==> src/rtl/mem_ctrl.sv <==
// mem_ctrl: memory-side controller shared by the instruction and data caches.
// Two word-request ports are arbitrated round-robin, and each accepted word is
// serialised into four little-endian byte accesses on a byte-wide synchronous RAM.
module mem_ctrl #(
  parameter int ADDR_WIDTH  = 17,
  parameter int RAM_LATENCY = 1
) (
  input  logic                  clk,
  input  logic                  rst,
  input  logic [1:0]            i_rw_flag,
  input  logic [31:0]           i_addr,
  output logic [31:0]           i_read_data,
  output logic                  i_busy,
  output logic                  i_done,
  input  logic [1:0]            d_rw_flag,
  input  logic [31:0]           d_addr,
  output logic [31:0]           d_read_data,
  input  logic [31:0]           d_write_data,
  input  logic [3:0]            d_write_mask,
  output logic                  d_busy,
  output logic                  d_done,
  output logic [ADDR_WIDTH-1:0] ram_addr,
  output logic                  ram_wr,
  output logic [7:0]            ram_dout,
  input  logic [7:0]            ram_din
);

  typedef enum logic [1:0] {IDLE = 2'd0, XFER = 2'd1, DRAIN = 2'd2, DONE = 2'd3} state_t;

  // Last DRAIN cycle index: reads wait RAM_LATENCY cycles after the final address.
  localparam logic [1:0] DRN_LAST = 2'(RAM_LATENCY - 1);

  state_t                  state_r, state_nxt_s;
  logic [1:0]              k_r, drn_r, xfer_k_s;

  // Request latches (hold a request that is accepted but not yet granted).
  logic                    i_pend_r, d_pend_r;
  logic [ADDR_WIDTH-1:2]   i_addr_r, d_addr_r;
  logic                    d_wr_r;
  logic [31:0]             d_data_r;
  logic [3:0]              d_mask_r;
  logic                    i_busy_r, d_busy_r;

  // Transaction in flight.
  logic                    cur_d_r, cur_wr_r;
  logic [ADDR_WIDTH-1:2]   cur_addr_r;
  logic [31:0]             cur_data_r;
  logic [3:0]              cur_mask_r;
  logic                    last_d_r;

  // Arbitration view: a port is a candidate if it was latched earlier or is being accepted now.
  logic                    i_acc_s, d_acc_s, i_cand_s, d_cand_s;
  logic                    gnt_v_s, gnt_d_s;
  logic [ADDR_WIDTH-1:2]   g_addr_s, src_addr_s;
  logic                    g_wr_s, src_wr_s;
  logic [31:0]             g_data_s, src_data_s;
  logic [3:0]              g_mask_s, src_mask_s;

  logic [ADDR_WIDTH-1:0]   ram_addr_nxt_s;
  logic                    ram_wr_nxt_s;
  logic [7:0]              ram_dout_nxt_s;
  logic                    i_done_nxt_s, d_done_nxt_s;

  logic [31:0]             asm_r;
  logic [31:0]             i_rdata_r, d_rdata_r;
  logic [ADDR_WIDTH-1:0]   ram_addr_r;
  logic                    ram_wr_r, i_done_r, d_done_r;
  logic [7:0]              ram_dout_r;

  // Address bits outside the RAM, the word-offset bits and the icache write bit carry no meaning.
  logic unused_s;
  assign unused_s = ^{i_rw_flag[1], i_addr[31:ADDR_WIDTH], i_addr[1:0],
                      d_addr[31:ADDR_WIDTH], d_addr[1:0]};

  assign i_acc_s  = ~i_busy_r & i_rw_flag[0];
  assign d_acc_s  = ~d_busy_r & (|d_rw_flag);
  assign i_cand_s = i_pend_r | i_acc_s;
  assign d_cand_s = d_pend_r | d_acc_s;

  // Round-robin grant and selection of the granted request (latched copy or live inputs).
  always_comb begin
    gnt_v_s  = 1'b0;
    gnt_d_s  = 1'b0;
    g_addr_s = i_addr_r;
    g_wr_s   = 1'b0;
    g_data_s = 32'h0000_0000;
    g_mask_s = 4'b0000;
    if ((state_r == IDLE) || (state_r == DONE)) begin
      gnt_v_s = i_cand_s | d_cand_s;
      gnt_d_s = d_cand_s & (~i_cand_s | ~last_d_r);
    end else begin
      gnt_v_s = 1'b0;
      gnt_d_s = 1'b0;
    end
    if (gnt_d_s) begin
      g_addr_s = d_pend_r ? d_addr_r : d_addr[ADDR_WIDTH-1:2];
      g_wr_s   = d_pend_r ? d_wr_r   : d_rw_flag[1];
      g_data_s = d_pend_r ? d_data_r : d_write_data;
      g_mask_s = d_pend_r ? d_mask_r : d_write_mask;
    end else begin
      g_addr_s = i_pend_r ? i_addr_r : i_addr[ADDR_WIDTH-1:2];
      g_wr_s   = 1'b0;
      g_data_s = 32'h0000_0000;
      g_mask_s = 4'b0000;
    end
  end

  // State register.
  always_ff @(posedge clk or posedge rst) begin
    if (rst) begin
      state_r <= IDLE;
    end else begin
      state_r <= state_nxt_s;
    end
  end

  // Next-state logic: XFER walks four bytes, reads then drain the RAM pipeline.
  always_comb begin
    state_nxt_s = state_r;
    case (state_r)
      IDLE, DONE: begin
        state_nxt_s = gnt_v_s ? XFER : IDLE;
      end
      XFER: begin
        if (k_r == 2'd3) begin
          state_nxt_s = cur_wr_r ? DONE : DRAIN;
        end else begin
          state_nxt_s = XFER;
        end
      end
      DRAIN: begin
        state_nxt_s = (drn_r == DRN_LAST) ? DONE : DRAIN;
      end
      default: begin
        state_nxt_s = IDLE;
      end
    endcase
  end

  // Output logic: next values of the registered RAM strobes and done pulses.
  always_comb begin
    xfer_k_s       = (state_r == XFER) ? (k_r + 2'd1) : 2'd0;
    src_addr_s     = (state_r == XFER) ? cur_addr_r : g_addr_s;
    src_wr_s       = (state_r == XFER) ? cur_wr_r   : g_wr_s;
    src_data_s     = (state_r == XFER) ? cur_data_r : g_data_s;
    src_mask_s     = (state_r == XFER) ? cur_mask_r : g_mask_s;
    ram_addr_nxt_s = ram_addr_r;
    ram_wr_nxt_s   = 1'b0;
    ram_dout_nxt_s = ram_dout_r;
    if (state_nxt_s == XFER) begin
      ram_addr_nxt_s = {src_addr_s, xfer_k_s};
      ram_wr_nxt_s   = src_wr_s & src_mask_s[xfer_k_s];
      ram_dout_nxt_s = 8'(src_data_s >> {xfer_k_s, 3'b000});
    end else begin
      ram_addr_nxt_s = ram_addr_r;
      ram_wr_nxt_s   = 1'b0;
      ram_dout_nxt_s = ram_dout_r;
    end
    i_done_nxt_s = (state_nxt_s == DONE) && (state_r != DONE) && ~cur_d_r;
    d_done_nxt_s = (state_nxt_s == DONE) && (state_r != DONE) &&  cur_d_r;
  end

  // Request acceptance, pending latches and busy flags per port.
  always_ff @(posedge clk or posedge rst) begin
    if (rst) begin
      i_pend_r <= 1'b0;
      d_pend_r <= 1'b0;
      i_addr_r <= '0;
      d_addr_r <= '0;
      d_wr_r   <= 1'b0;
      d_data_r <= 32'h0000_0000;
      d_mask_r <= 4'b0000;
      i_busy_r <= 1'b0;
      d_busy_r <= 1'b0;
    end else begin
      if (i_acc_s) begin
        i_addr_r <= i_addr[ADDR_WIDTH-1:2];
      end
      if (d_acc_s) begin
        d_addr_r <= d_addr[ADDR_WIDTH-1:2];
        d_wr_r   <= d_rw_flag[1];
        d_data_r <= d_write_data;
        d_mask_r <= d_write_mask;
      end
      if (gnt_v_s && !gnt_d_s) begin
        i_pend_r <= 1'b0;
      end else if (i_acc_s) begin
        i_pend_r <= 1'b1;
      end
      if (gnt_v_s && gnt_d_s) begin
        d_pend_r <= 1'b0;
      end else if (d_acc_s) begin
        d_pend_r <= 1'b1;
      end
      if (i_acc_s) begin
        i_busy_r <= 1'b1;
      end else if (i_done_nxt_s) begin
        i_busy_r <= 1'b0;
      end
      if (d_acc_s) begin
        d_busy_r <= 1'b1;
      end else if (d_done_nxt_s) begin
        d_busy_r <= 1'b0;
      end
    end
  end

  // Capture the granted request as the current transaction and remember who won.
  always_ff @(posedge clk or posedge rst) begin
    if (rst) begin
      cur_d_r    <= 1'b0;
      cur_wr_r   <= 1'b0;
      cur_addr_r <= '0;
      cur_data_r <= 32'h0000_0000;
      cur_mask_r <= 4'b0000;
      last_d_r   <= 1'b0;
    end else if (gnt_v_s) begin
      cur_d_r    <= gnt_d_s;
      cur_wr_r   <= g_wr_s;
      cur_addr_r <= g_addr_s;
      cur_data_r <= g_data_s;
      cur_mask_r <= g_mask_s;
      last_d_r   <= gnt_d_s;
    end
  end

  // Byte/drain counters and registered RAM interface.
  always_ff @(posedge clk or posedge rst) begin
    if (rst) begin
      k_r        <= 2'd0;
      drn_r      <= 2'd0;
      ram_addr_r <= '0;
      ram_wr_r   <= 1'b0;
      ram_dout_r <= 8'h00;
    end else begin
      k_r        <= (state_nxt_s == XFER) ? xfer_k_s : k_r;
      drn_r      <= (state_r == DRAIN) ? (drn_r + 2'd1) : 2'd0;
      ram_addr_r <= ram_addr_nxt_s;
      ram_wr_r   <= ram_wr_nxt_s;
      ram_dout_r <= ram_dout_nxt_s;
    end
  end

  // Read assembly: shift every RAM byte in from the top; the final four shifts are bytes 0..3,
  // with byte 3 arriving on the same edge that enters DONE, so it is taken straight from ram_din.
  always_ff @(posedge clk or posedge rst) begin
    if (rst) begin
      asm_r     <= 32'h0000_0000;
      i_rdata_r <= 32'h0000_0000;
      d_rdata_r <= 32'h0000_0000;
      i_done_r  <= 1'b0;
      d_done_r  <= 1'b0;
    end else begin
      if ((state_r == XFER) || (state_r == DRAIN)) begin
        asm_r <= {ram_din, asm_r[31:8]};
      end
      if (i_done_nxt_s && !cur_wr_r) begin
        i_rdata_r <= {ram_din, asm_r[31:8]};
      end
      if (d_done_nxt_s && !cur_wr_r) begin
        d_rdata_r <= {ram_din, asm_r[31:8]};
      end
      i_done_r <= i_done_nxt_s;
      d_done_r <= d_done_nxt_s;
    end
  end

  assign i_read_data = i_rdata_r;
  assign d_read_data = d_rdata_r;
  assign i_busy      = i_busy_r;
  assign d_busy      = d_busy_r;
  assign i_done      = i_done_r;
  assign d_done      = d_done_r;
  assign ram_addr    = ram_addr_r;
  assign ram_wr      = ram_wr_r;
  assign ram_dout    = ram_dout_r;

endmodule

==> config.mk <==
export PLATFORM = ihp-sg13g2
export DESIGN_NAME = mem_ctrl
export DESIGN_NICKNAME = d
export VERILOG_FILES = /design/src/rtl/mem_ctrl.sv
export SDC_FILE = /design/constraint.sdc
export NUM_CORES = 1
export LEC_CHECK = 0
export CAP_MARGIN = 40
export CORE_AREA = 20 20 282 285
export DETAILED_ROUTE_END_ITERATION = 12
export DIE_AREA = 0 0 302 305
export DONT_BUFFER_PORTS = 1
export PLACE_DENSITY = 0.56
export SLEW_MARGIN = 15
export SYNTH_ARGS = -nofsm -noshare
export SYNTH_HDL_FRONTEND = slang
export SYNTH_SLANG_ARGS = --single-unit
==> constraint.sdc <==
create_clock -name clk -period 8.61 [get_ports clk]
set_clock_uncertainty 0.05 [all_clocks]
set_input_delay 2.583 -clock clk [delete_from_list [all_inputs] [get_ports clk]]
set_output_delay 2.583 -clock clk [all_outputs]
set_load 0.02 [all_outputs]
==> results.tsv, run 1 <==
metric	value	unit
Via density	6.91	
Hold EP	cur_data_r[7]	
most common cell after layout, fill and taps aside	dfrbpq_1	
Post-CTS Setup Inserts	0	
first-pass GRT wire length	60.0	mm
placed cell count	998	
Slew Limit Headroom	0.826	
worst-path maximum fanout	8	
multi-input gate area in the final layout	7270	sq um
R2R Setup Slk	5.63	ns
Max Cap Viol	0	
HP Class	flop to flop	
final setup vio count	0	
row count	69	
CP cell instances	nor2_1 > or2_1 > buf_1 > buf_1 > buf_1 > buf_1 > a22oi_1 > o21ai_1 > o21ai_1 > mux2_1	
# H-tree levels	3	
Max Slew Vio Count	0	
sequential cell area	12000	sq um
clock transition at the registers of the reported paths	0.02	ns
initial core utilization	0.299	
Non-Filler Instances	1040	
gpl congestion	0.493	
DP HPWL	32.1	mm
IO Port Bufs	0	
vias	7184	
initial antenna violation count	0	
final worst path period share	0.483	
vias in the first global route	7747	
unrepaired setup endpoints after global routing	no	
min-delay src	cur_data_r[7]	
largest net degree at the start of global routing	9	
Max Root-Sink Buffers	3	
Peak VDD IR	1730	uV
yosys warns	1	
most frequent cell on the critical path	buf_1	
CTS Buf Count	40	
pre-CTS WS	4.16	ns
Critical-path top delay cell	buf_1	
hold depth	2	
worst stage delay on the critical path	0.23	ns
Antenna Cells	0	
total track usage	0.0574	
Routed WL per cell	39.1	microns
Slew @ Worst Pin	0.435	ns
Residual DRC	0	
Worst setup SP type	input pin	
starting DRC count in detailed routing	320	
filler instances	4260	
outcome	complete, no violations	
Resized cells post-CTS	0	
final instance area	22000	sq um
WP data arrival	4.28	ns
Root Buffer	buf_8	
Min Hold Slack	0.230	ns
final core utilization	0.323	
die area	92100	sq um
FF-to-FF path depth	11	
reg2reg end	i_read_data[20]	
CTS Hold Bufs	0	
reg2reg start	ram_addr[1]	
layout net count	1154	
syn_area_per_cell	21.5	sq um
Synth Instances	950	
Pwr Total	4.90	mW
core footprint	68200	sq um
GR Overflow Total	0	
placed instance area	20400	sq um
post-synthesis cell type count	31	
Fmax achieved	241	MHz
synthesized flop and latch total	244	
TNS Setup	0	ns
PD cells	222	nW/um^2
CTS sink count	244	
area grow syn2layout	7.88	%
clock latency on the worst-skew pair	0.29	ns
Critical Path RT	8.73	ns
Well-Tap Cells	0	
post-synth net total	1064	
Die H	305	microns
most frequent cells in the layout	dfrbpq_1 (244), mux2_1 (199), buf_1 (128)	
Post-Route WL	40.7	mm
I/O pin total	208	
PnR worst setup slack	4.45	ns
Final Hold Fails	0	
Die W	302	microns
CTS tree	done	
Setup Crit Path Kind	input pin to flop	
CP Capture Type	flop	
Final ANT Viol Nets	0	
cell area after synthesis	20400	sq um
iteration count of the initial detailed-routing pass	4	
sequential area share after synthesis	0.585	
Leak	3040	nW
clock period minus worst slack	4.16	ns
share of cells above drive strength 1	0.0442	
pins over their fanout limit	0	
## cells in the mapped netlist, drive strengths merged
cell,count,share of area
nand2,91,0.032
buf,80,0.049
nor2,18,0.0066
o21ai,76,0.034
nor4,15,0.0080
a221oi,7,0.0050
inv,37,0.010
nand2b,18,0.0080
and3,1,0.00062
and2,11,0.0049
a21o,14,0.0087
xor2,2,0.0014
or3,1,0.00062
nand3,1,0.00044
mux4,1,0.0019
nand4,8,0.0043
a22oi,66,0.035
nor3,16,0.0071
xnor2,2,0.0014
or2,18,0.0080
dfrbpq,244,0.59
nor2b,3,0.0013
nand3b,3,0.0019
a21oi,18,0.0080
mux2,199,0.18
## area by class of cell
type,count,area share
timing repair buffer,128,0.0422
inverter,37,0.00939
clock buffer,41,0.0755
clock inverter,1,0.000494
multi-input combinational,589,0.330
sequential,244,0.542
## sequential cells by signal, indices dropped and copies added, names as in the netlist, 2 cells and up
signal / cells
cur_data_r: 32
d_data_r: 32
d_read_data: 32
i_read_data: 32
asm_r: 24
ram_addr: 16
cur_addr_r: 15
d_addr_r: 15
i_addr_r: 15
ram_dout: 8
cur_mask_r: 4
d_mask_r: 4
drn_r: 2
state_r: 2
## worst max-delay path: cells and delay by family
family	cells	cell delay (ns)
simple gates	2	0.30
compound gates	3	0.44
mux	1	0.12
buf+inv	4	0.82
## how the worst max path moves through the flow
stage,from,end,slack (ns)
finish,d_rw_flag[1],ram_addr[2],4.45
global route,d_rw_flag[1],ram_addr[6],4.31
CTS,d_rw_flag[1],ram_addr[8],4.49
detailed placement,d_rw_flag[1],ram_addr[8],4.16
global placement,d_rw_flag[1],ram_addr[2],4.18
floorplan,rst,asm_r[10],1.64
## layer usage
layer / track usage / wire length [microns] / up-vias
Metal5: 0 / 0 / -
Metal4: 0.00188 / 865 / 0
Metal3: 0.103 / 20300 / 108
Metal2: 0.127 / 19500 / 3354
Metal1: - / - / 3722
## cell families after synthesis
| kind of cell | Yosys count | synth area share |
|---|---|---|
| compound gates | 181 | 0.0905 |
| xor+xnor | 4 | 0.00284 |
| buf+inv | 117 | 0.0588 |
| flops | 244 | 0.585 |
| mux | 200 | 0.179 |
| simple gates | 204 | 0.0840 |
## report_power, final
group	switching, mW	internal (mW)
combinational	0.632	0.637
clock	0.335	0.617
sequential	0.369	2.31
(Power assumes the default switching activity.)
==> run 2: changes to the inputs <==
Clock period 8.61 ns to 4 ns, I/O delays scaled along.
==> results.tsv, run 2 (same netlist as run 1, synthesis figures left out) <==
metric	value	unit	change
outcome	complete, no violations		
pre-CTS WS	1.04	ns	-3.12 ns
layout net count	1159		+0.43%
Non-Filler Instances	1045		+0.48%
Final ANT Viol Nets	0		unchanged
first-pass GRT wire length	60.4	mm	+0.55%
total track usage	0.0580		+0.000587
clock latency on the worst-skew pair	0.30	ns	about the same
die area	92100	sq um	unchanged
Root Buffer	buf_8		
Critical-path top delay cell	buf_1		
GR Overflow Total	0		unchanged
Slew Limit Headroom	0.822		-0.00424
CP Capture Type	flop		
Post-CTS Setup Inserts	0		unchanged
area grow syn2layout	8.07	%	
Slew @ Worst Pin	0.446	ns	+0.0106 ns
placed instance area	20400	sq um	+0.20%
final instance area	22100	sq um	+0.18%
Max Cap Viol	0		unchanged
Final Hold Fails	0		unchanged
Highest Signal Layer	Metal4		
DP HPWL	32.4	mm	+0.99%
final setup vio count	0		unchanged
row count	69		unchanged
PD cells	479	nW/um^2	+120%
final core utilization	0.324		+0.000585
Max Root-Sink Buffers	3		unchanged
share of cells above drive strength 1	0.0459		+0.00170
# H-tree levels	3		unchanged
most frequent cell on the critical path	buf_1		
Leak	3030	nW	-0.19%
Resized cells post-CTS	0		unchanged
filler instances	4272		+0.28%
WP data arrival	2.73	ns	-1.55 ns
Routed WL per cell	39.4	microns	+0.63%
CTS sink count	244		unchanged
largest net degree at the start of global routing	9		unchanged
Setup Crit Path Kind	input pin to flop		
initial antenna violation count	0		unchanged
Worst setup SP type	input pin		
Min Hold Slack	0.230	ns	+0.000564 ns
IO Port Bufs	0		unchanged
iteration count of the initial detailed-routing pass	5		+1
PnR worst setup slack	1.40	ns	-3.05 ns
HP Class	flop to flop		
CP cell instances	nor2_1 > buf_1 > or2_1 > buf_1 > buf_1 > buf_1 > mux2_1		
DRT Metal2 WL	20.2	mm	+3.6%
Well-Tap Cells	0		unchanged
Post-Route WL	41.1	mm	+1.1%
gpl congestion	0.501		+1.7%
DR WL Metal3	20.4	mm	+0.17%
worst-path maximum fanout	8		unchanged
CTS tree	done		
Critical Path RT	4.13	ns	-4.60 ns
CTS Buf Count	40		unchanged
Via density	6.90		-0.13%
Antenna Cells	0		unchanged
Residual DRC	0		unchanged
starting DRC count in detailed routing	277		-13%
Peak VDD IR	3610	uV	+110%
pins over their fanout limit	0		unchanged
CTS Hold Bufs	0		unchanged
vias in the first global route	7721		-0.34%
final worst path period share	0.650		
core footprint	68200	sq um	unchanged
worst stage delay on the critical path	0.26	ns	+0.03 ns
Die H	305	microns	unchanged
Max Slew Vio Count	0		unchanged
most frequent cells in the layout	dfrbpq_1 (244), mux2_1 (199), buf_1 (132)		
placed cell count	1003		+0.50%
initial core utilization	0.299		unchanged
clock period minus worst slack	2.60	ns	
TNS Setup	0	ns	unchanged
Die W	302	microns	unchanged
Fmax achieved	385	MHz	
most common cell after layout, fill and taps aside	dfrbpq_1		
vias	7209		+0.35%
clock transition at the registers of the reported paths	0.02	ns	about the same
unrepaired setup endpoints after global routing	no		
Metal4 WL post-DR	584	microns	-32%
R2R Setup Slk	1.92	ns	-3.71 ns
Pwr Total	10.6	mW	+120%
I/O pin total	208		unchanged
## run 2: cell count changes in the layout (fill, tap and decap cells not counted), sizes merged
| cell | delta |
|---|---|
| buf | +5 |
## run 2: worst paths after layout
kind,start,cells past startpoint,to
worst max-delay path,d_rw_flag[1],7,d_data_r[19]
min in group asynchronous,rst,2,asm_r[8]
worst max register to register,state_r[1],9,i_read_data[21]
worst min register to register,drn_r[0],1,drn_r[0]
worst min-delay path,drn_r[0],1,drn_r[0]
max in group asynchronous,rst,5,d_data_r[2]
## run 2: report_power, final
group          internal, mW  switching, mW
sequential             4.97          0.771
combinational          1.38           1.40
clock                  1.33          0.720
total                  7.68           2.89
## run 2: layout make-up
type / count / area, sq um / share of cell area
sequential: 244 / 12000 / 0.541
timing repair buffer: 133 / 967 / 0.0438
clock buffer: 41 / 1660 / 0.0754
clock inverter: 1 / 10.9 / 0.000493
inverter: 37 / 209 / 0.00945
multi-input combinational: 589 / 7270 / 0.329
## run 2: critical path, delay by kind of cell
family | cells | cell delay, ns
simple gates | 2 | 0.37
mux | 1 | 0.21
buf+inv | 4 | 0.94
## run 2: per-layer routing
metal / GRT usage / up-vias
Metal3: 0.103 / 97
Metal2: 0.132 / 3377
Metal4: 0 / 0
Metal5: 0 / -
Metal1: - / 3735
==> run 3: changes to the inputs <==
Clock period 4 ns to 2.5 ns, I/O delays scaled along.
==> results.tsv, run 3 (same netlist as run 1, synthesis figures left out) <==
metric	value	unit	change
Critical Path RT	2.63	ns	-1.50 ns
unrepaired setup endpoints after global routing	no		
DRT Metal2 WL	19.9	mm	-1.4%
IO Port Bufs	0		unchanged
row count	69		unchanged
WP data arrival	2.13	ns	-0.60 ns
Max Cap Viol	0		unchanged
HP Class	flop to flop		
layout net count	1175		+1.4%
min-delay src	cur_addr_r[2]		
core footprint	68200	sq um	unchanged
CTS sink count	244		unchanged
Metal4 WL post-DR	1.03	mm	+77%
final setup vio count	0		unchanged
Die W	302	microns	unchanged
Post-CTS Setup Inserts	0		unchanged
Slew @ Worst Pin	0.404	ns	-0.0422 ns
reg2reg end	d_read_data[27]		
total track usage	0.0589		+0.000886
Final Hold Fails	0		unchanged
Resized cells post-CTS	0		unchanged
gpl congestion	0.499		-0.36%
Highest Signal Layer	Metal5		
Hold EP	cur_addr_r[2]		
Die H	305	microns	unchanged
Max Slew Vio Count	0		unchanged
CP Capture Type	flop		
Peak VDD IR	7660	uV	+110%
area grow syn2layout	8.86	%	
most frequent cells in the layout	dfrbpq_1 (244), mux2_1 (199), buf_1 (141)		
final instance area	22200	sq um	+0.73%
Well-Tap Cells	0		unchanged
DP HPWL	32.9	mm	+1.3%
Root Buffer	buf_8		
pins over their fanout limit	0		unchanged
starting DRC count in detailed routing	353		+27%
PD cells	767	nW/um^2	+60%
clock period minus worst slack	2.00	ns	
most common cell after layout, fill and taps aside	dfrbpq_1		
Antenna Cells	0		unchanged
Setup Crit Path Kind	flop to flop		
CTS Hold Bufs	0		unchanged
CTS Buf Count	40		unchanged
vias in the first global route	7968		+3.2%
Final ANT Viol Nets	0		unchanged
initial core utilization	0.299		unchanged
Post-Route WL	41.7	mm	+1.4%
worst-path maximum fanout	8		unchanged
clock latency on the worst-skew pair	0.31	ns	about the same
GR Overflow Total	0		unchanged
iteration count of the initial detailed-routing pass	4		-1
TNS Setup	0	ns	unchanged
Fmax achieved	499	MHz	
die area	92100	sq um	unchanged
I/O pin total	208		unchanged
reg2reg start	state_r[0]		
initial antenna violation count	0		unchanged
share of cells above drive strength 1	0.0518		+0.00590
Max Root-Sink Buffers	3		unchanged
first-pass GRT wire length	61.5	mm	+1.9%
# H-tree levels	3		unchanged
CTS tree	done		
Slew Limit Headroom	0.839		+0.0168
Routed WL per cell	39.3	microns	-0.12%
vias	7446		+3.3%
outcome	complete, no violations		
clock transition at the registers of the reported paths	0.03	ns	about the same
final worst path period share	0.802		
placed instance area	20600	sq um	+0.79%
hold depth	2		+1
Residual DRC	0		unchanged
R2R Setup Slk	0.50	ns	-1.42 ns
FF-to-FF path depth	7		-2
largest net degree at the start of global routing	9		unchanged
Leak	3020	nW	-0.49%
Worst setup SP type	flop		
Via density	7.02		+1.7%
DR WL Metal3	20.8	mm	+1.9%
[run 3: changes by cell type in the layout (fill, tap and decap cells not counted), sizes merged]
| cell | change |
|---|---|
| buf | +16 |
[run 3: cell type report]
cell class,instances,area [sq um]
Clock buffer,41,1660
Clock inverter,1,10.9
Fill cell,4299,46000
Inverter,37,212
Multi-Input combinational cell,589,7270
Sequential cell,244,12000
Timing Repair Buffer,149,1120
[run 3: through the flow]
step	worst slack, ns	hold slack (ns)	total power, mW	cells	util
after floorplan	0.418	0.209	12.6	950	-
after global placement	0.240	0.220	13.8	1019	0.301
after detailed placement	0.237	0.225	13.9	1019	0.301
after CTS	0.420	0.232	17.2	1061	0.326
after global routing	0.273	0.247	17.9	1061	0.326
final	0.495	0.229	17.1	1061	0.326
[run 3: metal layers]
layer	up-vias	track usage
Metal3	137	0.105
Metal5	-	0
Metal2	3514	0.133
Metal4	5	0
Metal1	3790	-
[run 3: power breakdown]
| group | internal [mW] | total [mW] | switching [mW] |
|---|---|---|---|
| logic | 2.28 | 4.58 | 2.30 |
| registers | 7.95 | 9.19 | 1.24 |
| clock network | 2.12 | 3.29 | 1.16 |
| total | 12.4 | 17.1 | 4.70 |
[run 3: worst max path at each step]
stage	slack (ns)	depth (start not counted)	to	from
2_1_floorplan	0.42	1	asm_r[10]	rst
3_3_place_gp	0.24	8	ram_addr[2]	i_rw_flag[0]
3_5_place_dp	0.24	8	ram_addr[2]	i_rw_flag[0]
4_1_cts	0.42	8	i_read_data[31]	ram_addr[1]
5_1_grt	0.27	8	i_read_data[31]	ram_addr[1]
6_report	0.50	7	d_read_data[27]	state_r[0]
[run 3: worst max-delay path, cell delays in order, from the launching register on]
cell      delay [ns]
dfrbpq_1        0.23
nand3b_1        0.19
o21ai_1         0.28
nand3b_1        0.27
or2_1           0.32
buf_2           0.20
buf_1           0.16
mux2_1          0.16
